$ cat config.mk
export PLATFORM = ihp-sg13g2
export DESIGN_NAME = rle_block_sequencer
export DESIGN_NICKNAME = d
export VERILOG_FILES = /design/src/rtl/jpeg_pkg.sv /design/src/rtl/vli_encoder.sv /design/src/rtl/rle_block_sequencer.sv
export SDC_FILE = /design/constraint.sdc
export NUM_CORES = 1
export LEC_CHECK = 0
export BUFFER_PORTS_ARGS = -buffer_cell sg13g2_buf_2
export CAP_MARGIN = 0
export CORE_MARGIN = 20
export CORE_UTILIZATION = 63
export CTS_CLUSTER_DIAMETER = 60
export DETAILED_ROUTE_END_ITERATION = 8
export GPL_TIMING_DRIVEN = 1
export MAX_ROUTING_LAYER = Metal4
export PLACE_DENSITY = 0.87
export SLEW_MARGIN = 20
export SYNTH_ARGS = -nofsm -noshare
export SYNTH_HDL_FRONTEND = slang
export SYNTH_HIERARCHICAL = 1
export SYNTH_SLANG_ARGS = --single-unit
$ cat constraint.sdc
create_clock -name clk -period 2.75 [get_ports clk]
set_clock_uncertainty 0.1 [all_clocks]
set_input_delay 0.4125 -clock clk [delete_from_list [all_inputs] [get_ports clk]]
set_output_delay 0.4125 -clock clk [all_outputs]
set_load 0.01 [all_outputs]
$ cat src/rtl/jpeg_pkg.sv
// Shared types and constants for the JPEG entropy-coding sequencer slice.
package jpeg_pkg;

  localparam logic [3:0]  ZRL_RUN     = 4'd15;
  localparam logic [3:0]  EOB_RUN     = 4'd0;
  localparam int unsigned MAX_AC_SIZE = 10;

  typedef enum logic [2:0] {
    ACCEPT,
    EMIT_ZRL,
    EMIT_SYM,
    EMIT_EOB,
    FLUSH
  } seq_state_t;

endpackage

$ cat src/rtl/vli_encoder.sv
// Variable-length-integer split of a signed AC coefficient into its JPEG
// magnitude category and ones-complement value bits.
module vli_encoder
  import jpeg_pkg::*;
#(
  parameter int unsigned COEF_W = 11
) (
  input  logic [COEF_W-1:0]      coef,
  output logic [3:0]             size,
  output logic [MAX_AC_SIZE-1:0] val
);

  localparam logic [COEF_W-1:0] MOST_NEG = {1'b1, {(COEF_W-1){1'b0}}};
  localparam logic [COEF_W-1:0] ONE      = COEF_W'(1);

  logic [COEF_W-1:0] clamped;
  logic [COEF_W-1:0] mag;
  logic [COEF_W-1:0] raw;

  // Clamp the most-negative code, then derive category and value bits.
  always_comb begin
    clamped = coef;
    if (coef == MOST_NEG) clamped = coef + ONE;
    mag  = clamped[COEF_W-1] ? (~clamped + ONE) : clamped;
    raw  = clamped[COEF_W-1] ? (clamped - ONE) : clamped;
    size = '0;
    for (int unsigned i = 0; i < MAX_AC_SIZE; i++) begin
      if (mag[i]) size = 4'(i + 1);
    end
    val = '0;
    for (int unsigned i = 0; i < MAX_AC_SIZE; i++) begin
      val[i] = raw[i] && (4'(i) < size);
    end
  end

endmodule

$ cat src/rtl/rle_block_sequencer.sv
// Per-block JPEG entropy sequencer: accepts 64 zigzag coefficients, run-length
// codes the AC zeros and hands DC/AC/ZRL/EOB symbols to the Huffman coder.
module rle_block_sequencer
  import jpeg_pkg::*;
#(
  parameter int unsigned COEF_W    = 11,
  parameter int unsigned BLOCK_LEN = 64
) (
  input  logic              clk,
  input  logic              rst,
  input  logic              coef_ena,
  output logic              coef_rdy,
  input  logic [COEF_W-1:0] coef,
  input  logic              last_block,
  output logic              ena_out,
  input  logic              rdy_in,
  output logic              dc,
  output logic [COEF_W-1:0] in_dc,
  output logic [3:0]        run,
  output logic [3:0]        size,
  output logic [9:0]        in,
  output logic              flush,
  output logic              block_done
);

  localparam int unsigned    IDX_W    = $clog2(BLOCK_LEN);
  localparam logic [IDX_W-1:0] IDX_LAST = IDX_W'(BLOCK_LEN - 1);
  localparam logic [IDX_W-1:0] IDX_ONE  = IDX_W'(1);
  localparam logic [IDX_W-1:0] ZRL_SPAN = IDX_W'(16);

  seq_state_t       state;
  logic [IDX_W-1:0] idx;
  logic [IDX_W-1:0] zrun;
  logic [IDX_W-1:0] zrun_after_zrl;
  logic             last_flag;
  logic [3:0]       hold_size;
  logic [9:0]       hold_val;
  logic [3:0]       vli_size;
  logic [9:0]       vli_val;
  logic             xfer;

  vli_encoder #(.COEF_W(COEF_W)) u_vli (
    .coef (coef),
    .size (vli_size),
    .val  (vli_val)
  );

  // Handshake qualifiers; flush is the coder-side transfer out of FLUSH.
  always_comb begin
    xfer           = ena_out && rdy_in;
    coef_rdy       = (state == ACCEPT);
    flush          = (state == FLUSH) && rdy_in;
    zrun_after_zrl = zrun - ZRL_SPAN;
  end

  // Sequencer FSM with index/run counters and registered symbol fields.
  // idx has already wrapped to 0 when the symbol came from the last index,
  // which is how EMIT_SYM recognises the end of a block.
  always_ff @(posedge clk) begin
    if (rst) begin
      state      <= ACCEPT;
      idx        <= '0;
      zrun       <= '0;
      last_flag  <= 1'b0;
      hold_size  <= '0;
      hold_val   <= '0;
      ena_out    <= 1'b0;
      block_done <= 1'b0;
      dc         <= 1'b0;
      in_dc      <= '0;
      run        <= '0;
      size       <= '0;
      in         <= '0;
    end else begin
      block_done <= 1'b0;
      case (state)
        ACCEPT: begin
          if (coef_ena) begin
            idx <= idx + IDX_ONE;
            if (idx == '0) begin
              in_dc     <= coef;
              dc        <= 1'b1;
              run       <= '0;
              size      <= '0;
              in        <= '0;
              zrun      <= '0;
              last_flag <= last_block;
              ena_out   <= 1'b1;
              state     <= EMIT_SYM;
            end else if (coef == '0) begin
              if (idx == IDX_LAST) begin
                dc      <= 1'b0;
                run     <= EOB_RUN;
                size    <= '0;
                in      <= '0;
                zrun    <= '0;
                ena_out <= 1'b1;
                state   <= EMIT_EOB;
              end else begin
                zrun <= zrun + IDX_ONE;
              end
            end else begin
              hold_size <= vli_size;
              hold_val  <= vli_val;
              dc        <= 1'b0;
              ena_out   <= 1'b1;
              if (zrun >= ZRL_SPAN) begin
                run   <= ZRL_RUN;
                size  <= '0;
                in    <= '0;
                state <= EMIT_ZRL;
              end else begin
                run   <= zrun[3:0];
                size  <= vli_size;
                in    <= vli_val;
                state <= EMIT_SYM;
              end
            end
          end
        end
        EMIT_ZRL: begin
          if (xfer) begin
            zrun <= zrun_after_zrl;
            if (zrun_after_zrl < ZRL_SPAN) begin
              run   <= zrun_after_zrl[3:0];
              size  <= hold_size;
              in    <= hold_val;
              state <= EMIT_SYM;
            end
          end
        end
        EMIT_SYM: begin
          if (xfer) begin
            zrun    <= '0;
            ena_out <= 1'b0;
            if (idx == '0) begin
              block_done <= 1'b1;
              state      <= last_flag ? FLUSH : ACCEPT;
            end else begin
              state <= ACCEPT;
            end
          end
        end
        EMIT_EOB: begin
          if (xfer) begin
            ena_out    <= 1'b0;
            block_done <= 1'b1;
            state      <= last_flag ? FLUSH : ACCEPT;
          end
        end
        FLUSH: begin
          if (rdy_in) begin
            last_flag <= 1'b0;
            state     <= ACCEPT;
          end
        end
        default: state <= ACCEPT;
      endcase
    end
  end

endmodule
==> key figures, run 1 <==
Status
  • Status: finished with violations
  • Violations in the final reports: max-fanout violations

Critical path
  • Worst Path Required: ~2900 ps
  • CP Cell Sequence: buf_2 -> buf_1 -> nor4_1 -> nand3_1 -> a221oi_1 -> mux2_1 -> nor2_1
  • Reg2Reg Launch Point: idx[1]
  • Crit path kind: primary input to flop
  • Startpoint Class: primary input
  • Max FO, Critical Path: 8
  • Critical path endpoint category: flop
  • Worst EP arrival: roughly 2000 ps
  • CP max-delay cell: a221oi_1
  • Critical path origin: coef[4]
  • Slowest stage delay, CP: 480 ps

STA
  • Final setup fails: 0
  • Worst Tran Pin Value: about 440 ps
  • Tcrit/Tclk final: a little over two thirds
  • Period minus WS final: 1909 ps
  • Final Hold Viols: 0
  • RSZ-0062 raised after global routing: no
  • Slew headroom: 82.33%
  • Max-fanout violation count: 1
  • Max frequency: 523.9 MHz
  • Pins Over Slew Limit: 0
  • Setup_tns: 0 ps

Clock network
  • Post-CTS Setup Bufs: 0
  • H-Tree Depth: 4
  • CTS resizes: 0
  • Skew-Pair Late Insertion Delay: between 300 and 400 ps
  • Root buffer cell: buf_4
  • Longest Clk Path Bufs: 2
  • TritonCTS Sinks: between 60 and 70
  • CTS Hold Bufs: 0
  • CTS tree: built
  • Worst-path clk slew: roughly 30 ps
  • Total CTS buffers: 17

Final layout
  • ANT cells: 0
  • Layout cell share with drive strength beyond 1: a little under an eighth
  • Final Non-Filler Cells: between 600 and 700
  • Final Cell Area: about 8400 um2
  • P&R area growth vs syn: 16.74%
  • Fin util: around 78%
  • Nets: 658

Detailed routing
  • DR vias: 4101
  • Final wirelength: about 15000 um
  • WL Metal2: between 7000 and 8000 um
  • Avg WL per Cell: roughly 23 um
  • Antenna violation net count after detailed routing: 0
  • DR pass1 iterations: 5
  • Detailed-route DRC error count: 0
  • Metal3 wire length: approximately 6000 um
  • Routed wl Metal4: ~900 um
  • Iteration-0 DRC Markers: 479
  • Via density: between 6 and 7
  • Top sig layer: Metal4

Floorplan
  • Die Wd: approximately 150 um
  • Core area: between 10000 and 15000 um2
  • Initial core utilization: about two thirds
  • IO Pins: 50
  • Die height: 147.1 um
  • Tap cell count: 0
  • Row cnt: 27
  • Die Area: about 22000 um2

Worst hold path
  • Hold WC Path Type: primary input to flop
  • Min-delay src: rst

Yosys
  • Mapped cell area: ~7200 um2
  • Yosys cell types: 36
  • Synthesized area per cell: 14.26 um2
  • Number of synthesis warnings: 4
  • Post-synthesis register bit count: 62
  • Post-synthesis sequential area ratio: a little over two fifths
  • Mapped Cells: approximately 500
  • Main flop type after synthesis: dfrbpq_1

Place
  • Post-Place Cell Area: roughly 8000 um2
  • Placed insts: roughly 620
  • Final Wtd Congestion: ~0.58
  • Port bufs: 49
  • Hpwl dp: ~11000 um

Power
  • Worst VDD drop: around 0.0043 V
  • PwrDens: between 200 and 300 nW/um2
  • Leak: a little under 200 nW

GRT
  • Largest net degree at the start of global routing: 17
  • First-pass GRT wire length: around 24000 um
  • GRT overflow: 0
  • Overall global routing resource usage: between 10% and 20%
  • Vias in the first global route: roughly 4000
  • Initial antenna violation count: 0

Run
  • Max Cap Violations: 0
-- cells in the final DEF (no fill, tap or decap), types with 9 or more instances in the layout --
cell / count
a21oi_1: 56
buf_8: 16
o21ai_1: 16
a221oi_1: 23
buf_1: 40
a22oi_1: 21
nand4_1: 10
nand2_1: 97
nor2_1: 34
dfrbpq_1: 62
nor3_1: 12
and2_1: 11
nand3_1: 24
inv_1: 36
tiehi: 62
nor2b_1: 9
buf_2: 49
mux2_1: 9
-- worst paths after layout --
path / slack [ps] / cells after the start / end
max: 840 / 7 / zrun[0]
min: 170 / 2 / idx[5]
max reg2reg: 940 / 6 / in[7]
min reg2reg: 200 / 2 / in_dc[6]
-- final cells by class --
| class | count | area, um2 |
|---|---|---|
| Clock buffer | 17 | 391.9 |
| Sequential cell | 62 | 3037 |
| Tie cell | 62 | 450.0 |
| Timing Repair Buffer | 89 | 734.8 |
| Multi-Input combinational cell | 376 | 3631 |
| Fill cell | 499 | 2435 |
| Clock inverter | 2 | 10.89 |
| Inverter | 34 | 185.1 |
-- layer usage --
layer / track usage, % / vias up
Metal5: - / -
Metal4: 0.1284 / 0
Metal1: - / 2023
Metal2: 25.10 / 1869
Metal3: 13.82 / 209
-- cell usage after synthesis (3+ instances only) --
cell type	instances	share of area (%)
a22oi_1	21	3.2
nand4_1	10	1.5
nand2_1	97	9.7
nor3_1	12	1.5
dfrbpq_1	62	42
buf_4	7	1.4
nor4_1	4	0.60
a21o_1	8	1.4
a21oi_1	56	7.0
or2_1	8	1.0
and2_1	11	1.4
mux2_1	9	2.3
inv_1	34	2.6
buf_1	23	2.3
xor2_1	5	1.0
a221oi_1	23	4.6
nand2b_1	3	0.38
nand3_1	24	3.0
nor2b_1	9	1.1
nor2_1	34	3.4
or3_1	3	0.53
o21ai_1	16	2.0
xnor2_1	5	1.0
and3_1	6	1.1
-- power by group --
group,switching (mW),internal [mW],total [mW]
Sequential,0.0185,1.28,1.30
Clock,0.254,0.440,0.694
Combinational,0.179,0.0947,0.273
Total,0.451,1.82,2.27
-- worst max-delay path, delay by kind of cell --
kind | cells | cell delay [ps]
AO/OA/AOI/OAI | 1 | 480
buffers and inverters | 2 | 210
multiplexers | 1 | 250
AND/OR/NAND/NOR | 3 | 660
-- metrics by stage --
step | hold slack, ps | power [mW] | worst slack (ps)
6_report | 165.2 | 2.270 | 841.2
3_3_place_gp | 185.7 | 1.571 | 616.7
3_5_place_dp | 190.7 | 1.580 | 509.5
4_1_cts | 161.4 | 2.276 | 851.9
5_1_grt | 154.7 | 2.351 | 718.3
2_1_floorplan | 171.9 | 1.499 | 969.7
-- kinds of logic (layout without fill, tap and decap cells) --
group                     Yosys count  after routing  share of synthesized area, %
and+or+nand+nor                   232            232                         27.53
xor gates and xnor gates           10             10                         2.008
DFF                                62             62                         42.01
buffers and inverters              68            142                         7.680
muxes                               9              9                         2.259
other                               1             62                        0.1004
AOI/OAI and AO/OA                 125            125                         18.41
-- flip-flops by register name, summed over array words and instances, names as in the netlist --
name and flops:
in_dc 11, zrun 6, hold_val 10, last_flag 1, state 3, idx 6, dc 1, ena_out 1
hold_size 4, in 10, run 4, size 4, block_done 1
(Power assumes the default switching activity.)
==> run 2: changes to the inputs <==
--- a/config.mk
+++ b/config.mk
@@ -8,12 +8,12 @@
 export BUFFER_PORTS_ARGS = -buffer_cell sg13g2_buf_2
 export CAP_MARGIN = 0
 export CORE_MARGIN = 20
-export CORE_UTILIZATION = 63
+export CORE_UTILIZATION = 54
 export CTS_CLUSTER_DIAMETER = 60
 export DETAILED_ROUTE_END_ITERATION = 8
 export GPL_TIMING_DRIVEN = 1
 export MAX_ROUTING_LAYER = Metal4
-export PLACE_DENSITY = 0.87
+export PLACE_DENSITY = 0.79
 export SLEW_MARGIN = 20
 export SYNTH_ARGS = -nofsm -noshare
 export SYNTH_HDL_FRONTEND = slang
==> constraint.sdc (replaced) <==
create_clock -name clk -period 1.5 [get_ports clk]
set_clock_uncertainty 0.1 [all_clocks]
set_input_delay 0.225 -clock clk [delete_from_list [all_inputs] [get_ports clk]]
set_output_delay 0.225 -clock clk [all_outputs]
set_load 0.01 [all_outputs]
==> run 2 against run 1 <==
  * The run still ends with max-fanout violations unresolved
  * Combinational power increased by 110%
  * Sequential share of layout area decreased by 3.3 points
  * Critical path depth increased by 3
  * Non-clock buffer count increased by 87
  * Total power increased by 93%
  * Sequential power increased by 84%
  * Design area increased by 10%
  * Core utilization decreased by 4.0 points
  * Clock power increased by 100%
  * Critical path type unchanged
  * Largest cell class unchanged
==> key figures, run 2 (same netlist as run 1, synthesis figures left out) <==
Status
  • Status: finished with violations
  • Violations in the final reports: max-fanout violations

Place
  • Hpwl dp: ~13000 um
  • Placed insts: between 700 and 800
  • Final Wtd Congestion: about 0.59
  • Port bufs: between 40 and 50

Clock network
  • Total CTS buffers: 17
  • Root buffer cell: buf_4
  • Skew-Pair Late Insertion Delay: around 340 ps
  • Post-CTS Setup Bufs: 0
  • TritonCTS Sinks: 62
  • CTS tree: built
  • Worst-path clk slew: 30 ps
  • H-Tree Depth: 4
  • Longest Clk Path Bufs: 2

Detailed routing
  • Avg WL per Cell: 21.42 um
  • Via density: just under 6
  • Antenna violation net count after detailed routing: 0
  • Routed wl Metal4: 855 um
  • Iteration-0 DRC Markers: between 300 and 400
  • Detailed-route DRC error count: 0
  • DR vias: between 4000 and 5000
  • WL Metal2: around 8800 um
  • Metal3 wire length: about 6300 um
  • Final wirelength: 15900 um
  • DR pass1 iterations: 4

GRT
  • Overall global routing resource usage: around 13%
  • GRT overflow: 0
  • Vias in the first global route: 4228
  • Initial antenna violation count: 0
  • Largest net degree at the start of global routing: 17
  • First-pass GRT wire length: approximately 26000 um

Critical path
  • R2r worst-path depth: 6
  • Crit path kind: primary input to flop
  • Worst EP arrival: roughly 1500 ps
  • Reg2reg setup slack: roughly 100 ps
  • Max FO, Critical Path: 7
  • Crit path buffers/inverters: 2
  • Delay-heaviest family, CP: simple AND/OR/NAND/NOR gates
  • Slowest stage delay, CP: between 150 and 200 ps
  • CP Cell Sequence: buf_2 -> buf_2 -> nor3_2 -> a21oi_1 -> nor3_1 -> a221oi_1 -> and3_1 -> a21oi_1 -> nand2_1 -> a221oi_1
  • Startpoint Class: primary input
  • Worst Path Required: ~1600 ps
  • Reg2Reg Launch Point: idx[0]
  • Crit path capture: in[1]
  • Critical R2R Capture: size[3]
  • Critical path origin: coef[0]
  • CP Depth: 10
  • Critical path endpoint category: flop
  • CP max-delay cell: nor3_2

STA
  • Pins Over Slew Limit: 0
  • Worst Tran Pin Value: roughly 230 ps
  • Setup_tns: 0 ps
  • Final setup fails: 0
  • Period minus WS final: 1441 ps
  • RSZ-0062 raised after global routing: no
  • Max-fanout violation count: 1
  • Final Hold Viols: 0
  • Tcrit/Tclk final: 96.03%
  • Max frequency: 694.2 MHz
  • Slew headroom: between 90% and 100%

Final layout
  • Layout cell share with drive strength beyond 1: between 10% and 20%
  • Nets: 745
  • Most frequent cells in the layout: buf_1 (107), nand2_1 (96), buf_2 (74)
  • Fin util: 73.61%
  • Max reg flops: 11
  • Biggest regs: in_dc: 11 flops, hold_val: 10 flops, in: 10 flops
  • Most flops, register: in_dc
  • Final Non-Filler Cells: around 740
  • Commonest non-fill, non-tap cell in the layout: buf_1
  • ANT cells: 0
  • P&R area growth vs syn: 28.56%

Floorplan
  • IO Pins: 50
  • Core area: 12630 um2
  • Die Wd: 155.7 um
  • Die height: 155.7 um
  • Initial core utilization: a little under three fifths
  • Tap cell count: 0
  • Row cnt: 29
  • Die Area: roughly 24000 um2

Power
  • PwrDens: between 400 and 500 nW/um2
  • Leak: ~260 nW
  • Worst VDD drop: ~0.009 V
  • Final Power: 4.387 mW

Worst hold path
  • Hold WC Path Type: primary input to flop

Run
  • Max Cap Violations: 0
## run 2: how the worst min path moves through the flow
stage	from	end	slack [ps]	cells past startpoint
6_report	coef[0]	in_dc[0]	50	4
5_1_grt	coef[0]	in_dc[0]	30	4
4_1_cts	coef[7]	in_dc[7]	30	4
3_5_place_dp	in_dc[1]	in_dc[1]	190	2
3_3_place_gp	in_dc[0]	in_dc[0]	180	2
2_1_floorplan	last_flag	state[2]	170	2
## run 2: routing by layer
layer   part of all wire [%]  track usage [%]  up-vias
Metal2                    55            25.43     1947
Metal5                     0                -        -
Metal3                    40            12.90      204
Metal4                   5.4           0.3051        0
Metal1                     -                -     2215
## run 2: repair_timing
item,CTS,global route
setup endpoints to repair,0,19
resized for setup,0,3
hold buffers,1,0
hold endpoints to repair,4,0
## run 2: cell type report
cell class,count,area (um2)
sequential,62,3041
fill,600,3333
clock inverter,2,10.89
multi-input combinational,376,3641
clock buffer,30,486.3
tie,62,450.0
timing repair buffer,176,1481
inverter,34,185.1
## run 2: worst reg2reg max path: cells and delay by family, from the launching register on
kind / cells / stage delay, ps
buffers and inverters: 1 / 130
AND/OR/NAND/NOR: 2 / 320
AO/OA/AOI/OAI: 3 / 460
flip-flops: 1 / 250
## run 2: power by group
| group | internal, mW | switching [mW] | total [mW] |
|---|---|---|---|
| logic | 0.231 | 0.343 | 0.574 |
| clock network | 0.904 | 0.520 | 1.42 |
| registers | 2.35 | 0.0354 | 2.39 |
## run 2: through the flow
| step | setup WS (ps) | hold slack (ps) | instance area [um2] |
|---|---|---|---|
| after detailed placement | -240.5 | 191.9 | 8774 |
| after global routing | 2.746 | 34.15 | 9295 |
| after global placement | -171.1 | 184.7 | 8774 |
| final | 59.49 | 48.40 | 9295 |
| after CTS | 53.68 | 31.05 | 9288 |
| after floorplan | -72.25 | 171.9 | 7684 |
